[src/rtl/interrupt_arbiter.sv]
// Interrupt arbiter: syncs raw sources, owns mip state, picks one cause
// and hands it to commit with a req/ack handshake plus post-ack holdoff.
module interrupt_arbiter #(
  parameter logic [11:0] EDGE_MASK = 12'h0aa,
  parameter int unsigned HOLDOFF   = 2
) (
  input  logic        i_clk,
  input  logic        i_rst_n,
  input  logic [11:0] i_irq,
  input  logic        i_csr_we,
  input  logic [11:0] i_csr_wdata,
  input  logic [11:0] i_inte,
  input  logic [11:0] i_mideleg,
  input  logic [1:0]  i_priv,
  input  logic        i_mie,
  input  logic        i_sie,
  input  logic        i_ack,
  output logic [11:0] o_intp,
  output logic        o_req,
  output logic [3:0]  o_cause,
  output logic        o_to_s
);

  localparam logic [11:0] IMPL  = 12'haaa;
  localparam logic [11:0] EMASK = EDGE_MASK & IMPL;
  localparam logic [11:0] LMASK = ~EDGE_MASK & IMPL;
  localparam logic [3:0]  HLD   = 4'(HOLDOFF);

  typedef enum logic [1:0] {
    IDLE  = 2'd0,
    ARMED = 2'd1,
    HOLD  = 2'd2
  } state_t;

  state_t      state;
  state_t      state_n;
  logic [3:0]  cnt;
  logic [3:0]  cnt_n;
  logic        arm;

  logic [11:0] sync1;
  logic [11:0] sync;
  logic [11:0] prev;
  logic [11:0] pend;
  logic [11:0] pend_n;
  logic [11:0] edge_n;
  logic [11:0] rise;
  logic [11:0] clr;

  logic        m_en;
  logic        s_en;
  logic [11:0] m_cand;
  logic [11:0] s_cand;
  logic [4:0]  m_pick;
  logic [4:0]  s_pick;
  logic        win_any;
  logic [3:0]  win_cause;
  logic        win_s;
  logic        frozen_ok;

  // Fixed order 11,3,7,9,1,5; returns {valid, cause}
  function automatic logic [4:0] pick(input logic [11:0] c);
    logic [4:0] r;
    r = 5'd0;
    if (c[11])     r = {1'b1, 4'd11};
    else if (c[3]) r = {1'b1, 4'd3};
    else if (c[7]) r = {1'b1, 4'd7};
    else if (c[9]) r = {1'b1, 4'd9};
    else if (c[1]) r = {1'b1, 4'd1};
    else if (c[5]) r = {1'b1, 4'd5};
    return r;
  endfunction

  always_ff @(posedge i_clk or negedge i_rst_n) begin
    if (!i_rst_n) begin
      sync1 <= '0;
      sync  <= '0;
      prev  <= '0;
    end else begin
      sync1 <= i_irq;
      sync  <= sync1;
      prev  <= sync;
    end
  end

  always_comb begin
    rise = sync & ~prev & EMASK;
    clr  = '0;
    if (state == ARMED && i_ack)
      clr = 12'd1 << o_cause;
    edge_n = i_csr_we ? i_csr_wdata : (pend & ~clr);
    edge_n = (edge_n | rise) & EMASK;
    pend_n = edge_n | (sync & LMASK);
  end

  always_ff @(posedge i_clk or negedge i_rst_n) begin
    if (!i_rst_n) pend <= '0;
    else          pend <= pend_n;
  end

  always_comb begin
    m_en   = (i_priv != 2'b11) || i_mie;
    s_en   = (i_priv == 2'b00) ||
             (i_priv == 2'b01 && i_sie);
    m_cand = pend & i_inte & ~i_mideleg;
    s_cand = pend & i_inte & i_mideleg;
    if (!m_en) m_cand = '0;
    if (!s_en) s_cand = '0;
    m_pick = pick(m_cand);
    s_pick = pick(s_cand);
    win_any   = m_pick[4] || s_pick[4];
    win_s     = !m_pick[4];
    win_cause = m_pick[4] ? m_pick[3:0] : s_pick[3:0];
    frozen_ok = o_to_s ? s_cand[o_cause] : m_cand[o_cause];
  end

  always_comb begin
    state_n = state;
    cnt_n   = cnt;
    arm     = 1'b0;
    unique case (state)
      IDLE: begin
        if (win_any && cnt == 4'd0) begin
          state_n = ARMED;
          arm     = 1'b1;
        end
      end
      ARMED: begin
        if (i_ack) begin
          state_n = HOLD;
          cnt_n   = HLD;
        end else if (!frozen_ok) begin
          state_n = IDLE;
        end
      end
      HOLD: begin
        if (cnt <= 4'd1) begin
          cnt_n   = 4'd0;
          state_n = IDLE;
        end else begin
          cnt_n = cnt - 4'd1;
        end
      end
      default: begin
        state_n = IDLE;
        cnt_n   = 4'd0;
      end
    endcase
  end

  always_ff @(posedge i_clk or negedge i_rst_n) begin
    if (!i_rst_n) begin
      state   <= IDLE;
      cnt     <= 4'd0;
      o_req   <= 1'b0;
      o_cause <= 4'd0;
      o_to_s  <= 1'b0;
    end else begin
      state <= state_n;
      cnt   <= cnt_n;
      o_req <= (state_n == ARMED);
      if (arm) begin
        o_cause <= win_cause;
        o_to_s  <= win_s;
      end
    end
  end

  assign o_intp = pend;

endmodule

[config.mk]
export PLATFORM = asap7
export DESIGN_NAME = interrupt_arbiter
export DESIGN_NICKNAME = d
export VERILOG_FILES = /design/src/rtl/interrupt_arbiter.sv
export SDC_FILE = /design/constraint.sdc
export NUM_CORES = 1
export LEC_CHECK = 0
export ABC_CLOCK_PERIOD_IN_PS = 210
export BUFFER_PORTS_ARGS = -buffer_cell BUFx2_ASAP7_75t_R
export CORE_MARGIN = 3
export CORE_UTILIZATION = 46
export CORNER = TC
export CTS_CLUSTER_SIZE = 8
export DETAILED_ROUTE_END_ITERATION = 12
export PLACE_DENSITY = 0.78
export REMOVE_ABC_BUFFERS = 1
export SETUP_SLACK_MARGIN = 15.0
export SLEW_MARGIN = 20
export SYNTH_ARGS = -nofsm -noshare
export SYNTH_HDL_FRONTEND = slang
export SYNTH_SLANG_ARGS = --single-unit
[constraint.sdc]
# times in ps, capacitances in fF
create_clock -name i_clk -period 210 [get_ports i_clk]
set_input_delay 42 -clock i_clk [delete_from_list [all_inputs] [get_ports i_clk]]
set_output_delay 42 -clock i_clk [all_outputs]
set_load 5 [all_outputs]
Word level (Yosys, flattened, before mapping)
Cells that the tools add are included.

cells by class
  add/subtract/negate cells = 1
  $lt $le $gt $ge = 2
  equality and inequality tests = 6
  shift operators = 1
  muxes and demuxes = 32
  bitwise operators = 11
  reduce and logical (&&, ||, !) cells = 11

operators by type and width
  kind                                                                               number
  5-bit 2-to-1 mux                                                                   12
  12-bit AND                                                                         3
  12-bit 2-to-1 mux                                                                  2
  8-bit AND                                                                          2
  8-bit 2-to-1 mux                                                                   2
  8-bit NOT                                                                          2
  4-bit 2-to-1 mux                                                                   3
  12-bit NOT                                                                         1
  8-bit by 12-bit OR with 12-bit output                                              1
  4-bit one-hot mux with 3 select lines                                              1
  1-bit binary-select mux with 4-bit select                                          2
  2-bit 2-to-1 mux                                                                   4
  8-bit OR                                                                           1
  1-bit by 4-bit << shifter with 8-bit output (first input constant)                 1
  2-bit by 1-bit equality test with 1-bit output (second input constant)             3
  2-bit one-hot mux with 3 select lines                                              1
  4-bit by 5-bit < comparator with 1-bit output (second input constant)              1
  1-bit 2-to-1 mux                                                                   5
  4-bit by 1-bit less-or-equal comparator with 1-bit output (second input constant)  1
  2-bit logical NOT                                                                  2
  4-bit logical NOT                                                                  1
  2-bit inequality test (second input constant)                                      2
  4-bit by 1-bit subtractor with 4-bit output (second input constant)                1
  1-bit logical AND                                                                  3
  5 further kinds                                                                    7

word-level totals
  flip-flop bits (word level) = 56
  input bits = 56
  output and inout port bits = 18
  logic and storage cells = 73

Logic depth before layout (Yosys ltp)
Gate-level depths: netlist of run 1.

  word-level depth = 15
  gate-level depth with buffers = 7
  mapped depth without buffers = 6

Worst setup path after synthesis of run 1
Ideal clock, no wire load.

  path type = register to register
  start = register pend[7] (netlist: o_intp[7])
  end = register o_cause[2]
  setup time = 18.9 ps
  arrival time = 232.9 ps
  required time = 191.1 ps
  setup slack = -41.8 ps
  stages on the path, launching flop included = 7
  buffers on the path = 0
  clock period less this slack = 251.8 ps
  cell sequence = DFFASRHQNx1 INVx1 AND3x1 AO21x1 AND4x1 AO221x1 OA21x2

on the way
  word-level cells in the longest chain between the ends = 10
  elaborated cells between the ends (all ways) = 16
  classes of those cells = mux (11); bitwise (3); reduce/logical (2)

RTL lines
  what                                         line      source
  start: declaration                           44        logic [11:0] pend;
  start signal: assignment                     98        else pend <= pend_n;
  12-bit AND (*)                               105, 106
  12-bit AND, on equally long branches         105, 106
  12-bit 2-to-1 mux, on equally long branches  107, 108
  5-bit 2-to-1 mux                             67        else if (c[7]) r = {1'b1, 4'd7};
  5-bit 2-to-1 mux                             66        else if (c[3]) r = {1'b1, 4'd3};
  5-bit 2-to-1 mux                             65        if (c[11]) r = {1'b1, 4'd11};
  1-bit logical OR                             111       win_any = m_pick[4] || s_pick[4];
  1-bit logical AND                            123       if (win_any && cnt == 4'd0) begin
  1-bit 2-to-1 mux                             123
  1-bit 2-to-1 mux                             121       unique case (state)
  end signal: assignment                       163       o_cause <= win_cause;
  end: declaration                             20        output logic [3:0] o_cause,

Every way passes the cells marked *; elsewhere a longest branch is shown, timed or not.
A chain may end at the register's enable or synchronous reset.

Worst setup path after layout of run 1
  start = register pend[5] (netlist: o_intp[5])
  end = register o_cause[2]

on the way
  word-level cells in the longest chain between the ends = 13
  elaborated cells between the ends (all ways) = 22
  classes of those cells = mux (17); bitwise (3); reduce/logical (2)

RTL lines
  what                                         line      source
  12-bit AND (*)                               105, 106
  12-bit AND, on equally long branches         105, 106
  12-bit 2-to-1 mux, on equally long branches  107, 108
  5-bit 2-to-1 mux                             70        else if (c[5]) r = {1'b1, 4'd5};
  5-bit 2-to-1 mux                             69        else if (c[1]) r = {1'b1, 4'd1};
  5-bit 2-to-1 mux                             68        else if (c[9]) r = {1'b1, 4'd9};
  5-bit 2-to-1 mux                             67
  5-bit 2-to-1 mux                             66
  5-bit 2-to-1 mux                             65
  1-bit logical OR                             111
  1-bit logical AND                            123
  1-bit 2-to-1 mux                             123
  1-bit 2-to-1 mux                             121

Marks and branches as above.

==> out/qor.yml, run 1 <==
logic_synthesis:
  ys_seq_area_share_pct: 47.0
  synth.largest_area_cell: "DFFASRHQNx1"
  ys_warn_count: 1
  synth-async-reset-ratio_pct: 100
  synthCells: 192
  ys_types: 33
  synthTopCellsByArea: "DFFASRHQNx1, INVx1, OR3x1"
  synth_seq_cells: 33
  syn-cell-area_um2: 26.6
  synth_ff_type: "DFFASRHQNx1"
  synth.top_cell.area_share_pct: 47.0
  avgSynthCellArea_um2: 0.139
power_and_ir_drop:
  power_leakage_uw: 0.0322
  p_per_area_nw_per_um2: 21000
  irDropWorstVdd_mv: 4.71
drt:
  ant_nets: 0
  first_iter_violations: 57
  drt_pass1_iterations: 2
  wl_per_cell_um: 1.89
  totalWireLength_um: 739
  wl_m2_um: 223
  viasPerCell: 5.97
  vias: 2341
  wl_m3_um: 358
  drcViolationCount: 0
  wl_m4_um: 104
clock_network:
  clk_latency_ps: 52
  cts_sinks: 33
  path_clk_slew_ps: 33
  cts_made_buffers: 5
  cts.htree.levels: 2
  cts_buffer_depth: 2
  cts_root_buf: "BUFx2"
  cts_tree: "built"
worst_setup_path:
  crit_arrival_ps: 305
  critPathKind: "register to register"
  critPathMaxFanout: 6
  rrSetupSlack_ps: -45
  end_kind: "register"
  worst-path-buf-inv: 0
  cp_slowest_stage_delay_ps: 76
  slowest_stage: "DFFASRHQNx1"
  r2r_cells: 5
  cpLargestDelayFamily: "compound AO/OA/AOI/OAI gates"
  rr_endpoint: "o_cause[2]$_DFFE_PN0P_"
  worstPathRequired_ps: 259
  crit_chain: "OR3x1 -> AO33x2 -> AO31x2 -> AO221x1 -> OA21x2"
  reg2reg_from: "o_intp[5]$_DFF_PN0_"
  cp-start-kind: "register"
placement:
  hpwl_um: 579
  dp_slack_ps: -38.7
  finalWeightedCongestion: 0.565
  numPortBuffers: 41
cells_and_area:
  final_layout_size_suffix_gt1_share_pct: 46.7
  fill_cells: 294
  final_cell_mix: "BUFx3, BUFx2, DFFASRHQNx1, TIEHIx1, INVx1"
  syn_to_final_growth_pct: 52.8
  layout.nets: 393
  diodes: 0
  final_common_cell: "BUFx3"
timing:
  timing.fmax_mhz: 3920
  finalCritPeriodShare_pct: 122
  holdWs_ps: 1.69
  slew_headroom_pct: 49.8
  hold_viol_final: 0
  tightest_slew_ps: 161
  setup_viol: 20
  min_period_ps: 255
  fin_ws_ps: -45.3
  skew_ps: 5.20
  final_max_slew_viol_count: 0
  rsz0062_at_grt: "yes"
global_route:
  grt_pass1_vias: 2309
  grt_pass1_wl_um: 1100
  grt_max_degree: 34
  gr-total-overflow: 0
  grt.total_usage_pct: 4.83
die:
  die_y_um: 13.6
  ios: 74
  design.core.area_um2: 55.1
  chipWidth_um: 13.6
  die-area_um2: 185
  num_rows: 27
  start_util_pct: 48.3
run_status:
  status: "complete, but fails checks"
  violations: "setup timing"
run:
  cap_violations: 0
worst_hold_path:
  min_path_type: "primary input to async pin"
[per-layer routing]
layer	up-vias	track usage, %	part of all wire, %
M3	148	10.1	48
M6	0	0	0
M5	0	2.26	7.0
M7	-	0	0
M4	32	3.18	14
M1	908	-	-
M2	1253	8.05	30
[repair_timing]
item	CTS	global route
hold buffers	6	6
setup endpoints to repair	26	26
gates cloned	0	0
gates resized for setup	55	4
pin swaps	13	11
setup buffers	11	7
endpoints found under the hold margin	6	6
[area by class of cell]
| cell class | instances | area [µm²] | area share (%) |
|---|---|---|---|
| clock inverter | 1 | 0.0729 | 0.179 |
| multi-input combinational | 102 | 11.6 | 28.6 |
| tie | 39 | 1.71 | 4.20 |
| inverter | 44 | 2.14 | 5.27 |
| timing repair buffer | 112 | 10.4 | 25.6 |
| clock buffer | 7 | 0.612 | 1.51 |
| tap | 54 | 1.57 | 3.87 |
| sequential | 33 | 12.5 | 30.8 |
[state kept, by name, summed over array words and instances (netlist names)]
signal / count
cnt: 4
prev: 4
o_req: 1
o_cause: 4
sync: 6
sync1: 6
state: 1
o_intp: 6
o_to_s: 1
[power by group]
part           switching (µW)  internal [µW]
Clock                    63.5           46.6
Sequential               26.4            197
Combinational             240            281
Total                     330            525
[cells by family after synthesis]
family | after synthesis | synth area share, %
simple gates | 55 | 19.2
flops | 33 | 47.0
buf+inv | 55 | 10.6
other cells | 2 | 0.329
compound gates | 47 | 22.8
[Yosys cell counts, types with 2 or more instances]
cell         instances
OA33x2               3
OR2x2                2
OR3x1               14
AO221x1              7
OR4x1                3
AO31x2               2
OAI21x1              2
BUFx2                9
NOR2x1               7
INVx1               39
DFFASRHQNx1         33
AND2x2               2
AND4x1               5
INVx2                5
AOI211x1             5
NAND2x1              7
AOI21x1              4
AND5x1               2
AO21x1              12
BUFx3                2
OA21x2               4
AO33x2               3
AND3x1              10
[through the flow]
step	total power (µW)	std cells	setup TNS (ps)	instance area, µm²	util (%)
6_report	855	392	-395	40.6	73.8
3_5_place_dp	618	355	-195	35.6	64.7
3_3_place_gp	613	355	-184	35.6	64.7
2_1_floorplan	468	218	-229	27.4	-
5_1_grt	886	392	-551	40.6	73.8
4_1_cts	822	380	-406	39.7	72.0
[worst max path at each step]
stage	startpoint	to	slack [ps]	cells after the start
6_report	o_intp[5]$_DFF_PN0_	o_cause[2]$_DFFE_PN0P_	-45	5
5_1_grt	o_intp[3]$_DFF_PN0_	o_cause[2]$_DFFE_PN0P_	-49	5
4_1_cts	o_intp[3]$_DFF_PN0_	o_cause[2]$_DFFE_PN0P_	-42	5
3_5_place_dp	o_intp[3]$_DFF_PN0_	o_cause[2]$_DFFE_PN0P_	-39	5
3_3_place_gp	o_intp[3]$_DFF_PN0_	o_cause[2]$_DFFE_PN0P_	-39	5
2_1_floorplan	o_intp[7]$_DFF_PN0_	o_cause[2]$_DFFE_PN0P_	-42	6
(Power assumes the default switching activity.)
==> run 2, diff against run 1 <==
--- a/config.mk
+++ b/config.mk
@@ -7,6 +7,7 @@
 export LEC_CHECK = 0
 export ABC_CLOCK_PERIOD_IN_PS = 210
 export BUFFER_PORTS_ARGS = -buffer_cell BUFx2_ASAP7_75t_R
+export CORE_ASPECT_RATIO = 1.4
 export CORE_MARGIN = 3
 export CORE_UTILIZATION = 46
 export CORNER = TC
==> run 2 against run 1 <==
Effect of this change:
- the run still ends with setup timing unresolved
- sequential share of layout area shrank 0.099 points
- first-iteration DRC count grew 11%
- clock power shrank 7%
- core utilization grew 0.32 points
- combinational power is essentially flat
- critical endpoint unchanged
- largest cell class unchanged
- largest power group unchanged
- highest routed layer unchanged
==> out/qor.yml, run 2 (same netlist as run 1, synthesis figures left out) <==
global_route:
  grt_pass1_vias: 2288
  gr-total-overflow: 0
  grt_use_m2_pct: 7.70
  grt_use_m3_pct: 9.33
  m4_usage_pct: 4.21
  grt_pass1_wl_um: 1110
  grt_max_degree: 34
  grt.total_usage_pct: 4.67
  busiest_layer: "M3"
run:
  cap_violations: 0
placement:
  numPortBuffers: 41
  dpl.cell_count: 363
  finalWeightedCongestion: 0.527
  placed_area_um2: 35.8
  hpwl_um: 563
  dp_slack_ps: -43.7
drt:
  drt_pass1_iterations: 4
  viasPerCell: 5.76
  ant_nets: 0
  vias: 2292
  wl_per_cell_um: 1.78
  drcViolationCount: 0
  first_iter_violations: 63
  totalWireLength_um: 709
cells_and_area:
  syn_to_final_growth_pct: 53.3
  layout.nets: 389
  fill_cells: 285
  final_layout_size_suffix_gt1_share_pct: 46.1
  final_cell_mix: "BUFx3, BUFx2, DFFASRHQNx1, TIEHIx1, INVx1"
  instances_no_fill: 398
  diodes: 0
  final_common_cell: "BUFx3"
  finalInstanceArea_um2: 40.8
worst_setup_path:
  worstPathRequired_ps: 262
  end_kind: "register"
  crit_arrival_ps: 309
  crit_chain: "OR3x1 -> AO33x2 -> AO31x2 -> AO221x1 -> OA21x2"
  critPathKind: "register to register"
  cp_slowest_stage_delay_ps: 80
  critPathMaxFanout: 5
  slowest_stage: "DFFASRHQNx1"
  cp-start-kind: "register"
die:
  die-area_um2: 186
  ios: 74
  die_y_um: 15.0
  chipWidth_um: 12.4
  start_util_pct: 48.3
  design.core.area_um2: 55.1
  num_rows: 32
timing:
  min_period_ps: 257
  slew_headroom_pct: 52.8
  timing.fmax_mhz: 3890
  tightest_slew_ps: 151
  setup_viol: 19
  final_max_slew_viol_count: 0
  skew_ps: 5.29
  finalCritPeriodShare_pct: 122
  hold_viol_final: 0
  fin_ws_ps: -46.9
  rsz0062_at_grt: "yes"
clock_network:
  cts_sinks: 33
  cts_buffer_depth: 2
  cts_tree: "built"
  cts_made_buffers: 5
  clk_latency_ps: 53
  cts.htree.levels: 2
  path_clk_slew_ps: 37
  cts_root_buf: "BUFx2"
run_status:
  status: "complete, but fails checks"
  violations: "setup timing"
power_and_ir_drop:
  irDropWorstVdd_mv: 4.55
  p_per_area_nw_per_um2: 20700
  power_leakage_uw: 0.0318
worst_hold_path:
  min_path_type: "primary input to async pin"
==> run 2: where the power goes <==
group          switching, µW  leakage, µW  total (µW)  internal, µW
registers               23.2      0.00585         220           197
logic                    242       0.0253         520           279
clock network           70.2     0.000648         102          31.6
total                    335       0.0318         842           507
==> run 2: timing repair <==
action                                  in CTS  in global routing
endpoints found under the hold margin        6                  1
endpoints found under the setup margin      26                 26
pin swaps                                    9                  8
setup buffers                               12                  3
hold buffers                                11                  1
gates resized for setup                     52                  4
==> run 2: path summary, 6_finish.rpt <==
| kind | from | endpoint | slack [ps] | cells past startpoint |
|---|---|---|---|---|
| min | i_rst_n | o_cause[2]$_DFFE_PN0P_ | 0.5 | 1 |
| min reg2reg | sync[9]$_DFF_PN0_ | o_intp[9]$_DFF_PN0_ | 40 | 1 |
| max | o_intp[3]$_DFF_PN0_ | o_cause[2]$_DFFE_PN0P_ | -47 | 5 |
| max reg2reg | o_intp[3]$_DFF_PN0_ | o_cause[2]$_DFFE_PN0P_ | -47 | 5 |
| min in group i_clk | i_csr_wdata[1] | o_intp[1]$_DFF_PN0_ | 10 | 2 |
| max in group asynchronous | i_rst_n | o_intp[11]$_DFF_PN0_ | 166 | 1 |
==> run 2: stage by stage <==
| stage | hold slack (ps) | power [µW] | TNS (ps) | util [%] |
|---|---|---|---|---|
| floorplan | 20.8 | 468 | -229 | - |
| global placement | 46.8 | 615 | -204 | 64.9 |
| detailed placement | 47.5 | 620 | -216 | 64.9 |
| CTS | 0.0398 | 827 | -458 | 73.2 |
| global route | 4.37 | 873 | -594 | 74.1 |
| finish | 0.452 | 842 | -448 | 74.1 |
==> run 2: final cells by class <==
class | count | area, µm² | area share (%)
Timing Repair Buffer | 108 | 10.2 | 25.0
Tie cell | 39 | 1.71 | 4.18
Clock inverter | 3 | 0.262 | 0.644
Tap cell | 64 | 1.87 | 4.58
Multi-Input combinational cell | 102 | 11.8 | 28.9
Inverter | 44 | 2.11 | 5.18
Clock buffer | 5 | 0.365 | 0.894
Sequential cell | 33 | 12.5 | 30.7
==> run 2: worst max-delay path: cells and delay by family, from the launching register on <==
family	cells	cell delay [ps]
AOI/OAI and AO/OA	4	130
and+or+nand+nor	1	44
DFF	1	80
==> run 2: layer usage <==
layer / routed length [µm] / share of wire [%] / up-vias
M7: 0 / 0 / -
M6: 0 / 0 / 0
M5: 36 / 5.1 / 0
M4: 128 / 18 / 25
M3: 341 / 48 / 141
M2: 202 / 28 / 1226
M1: - / - / 900
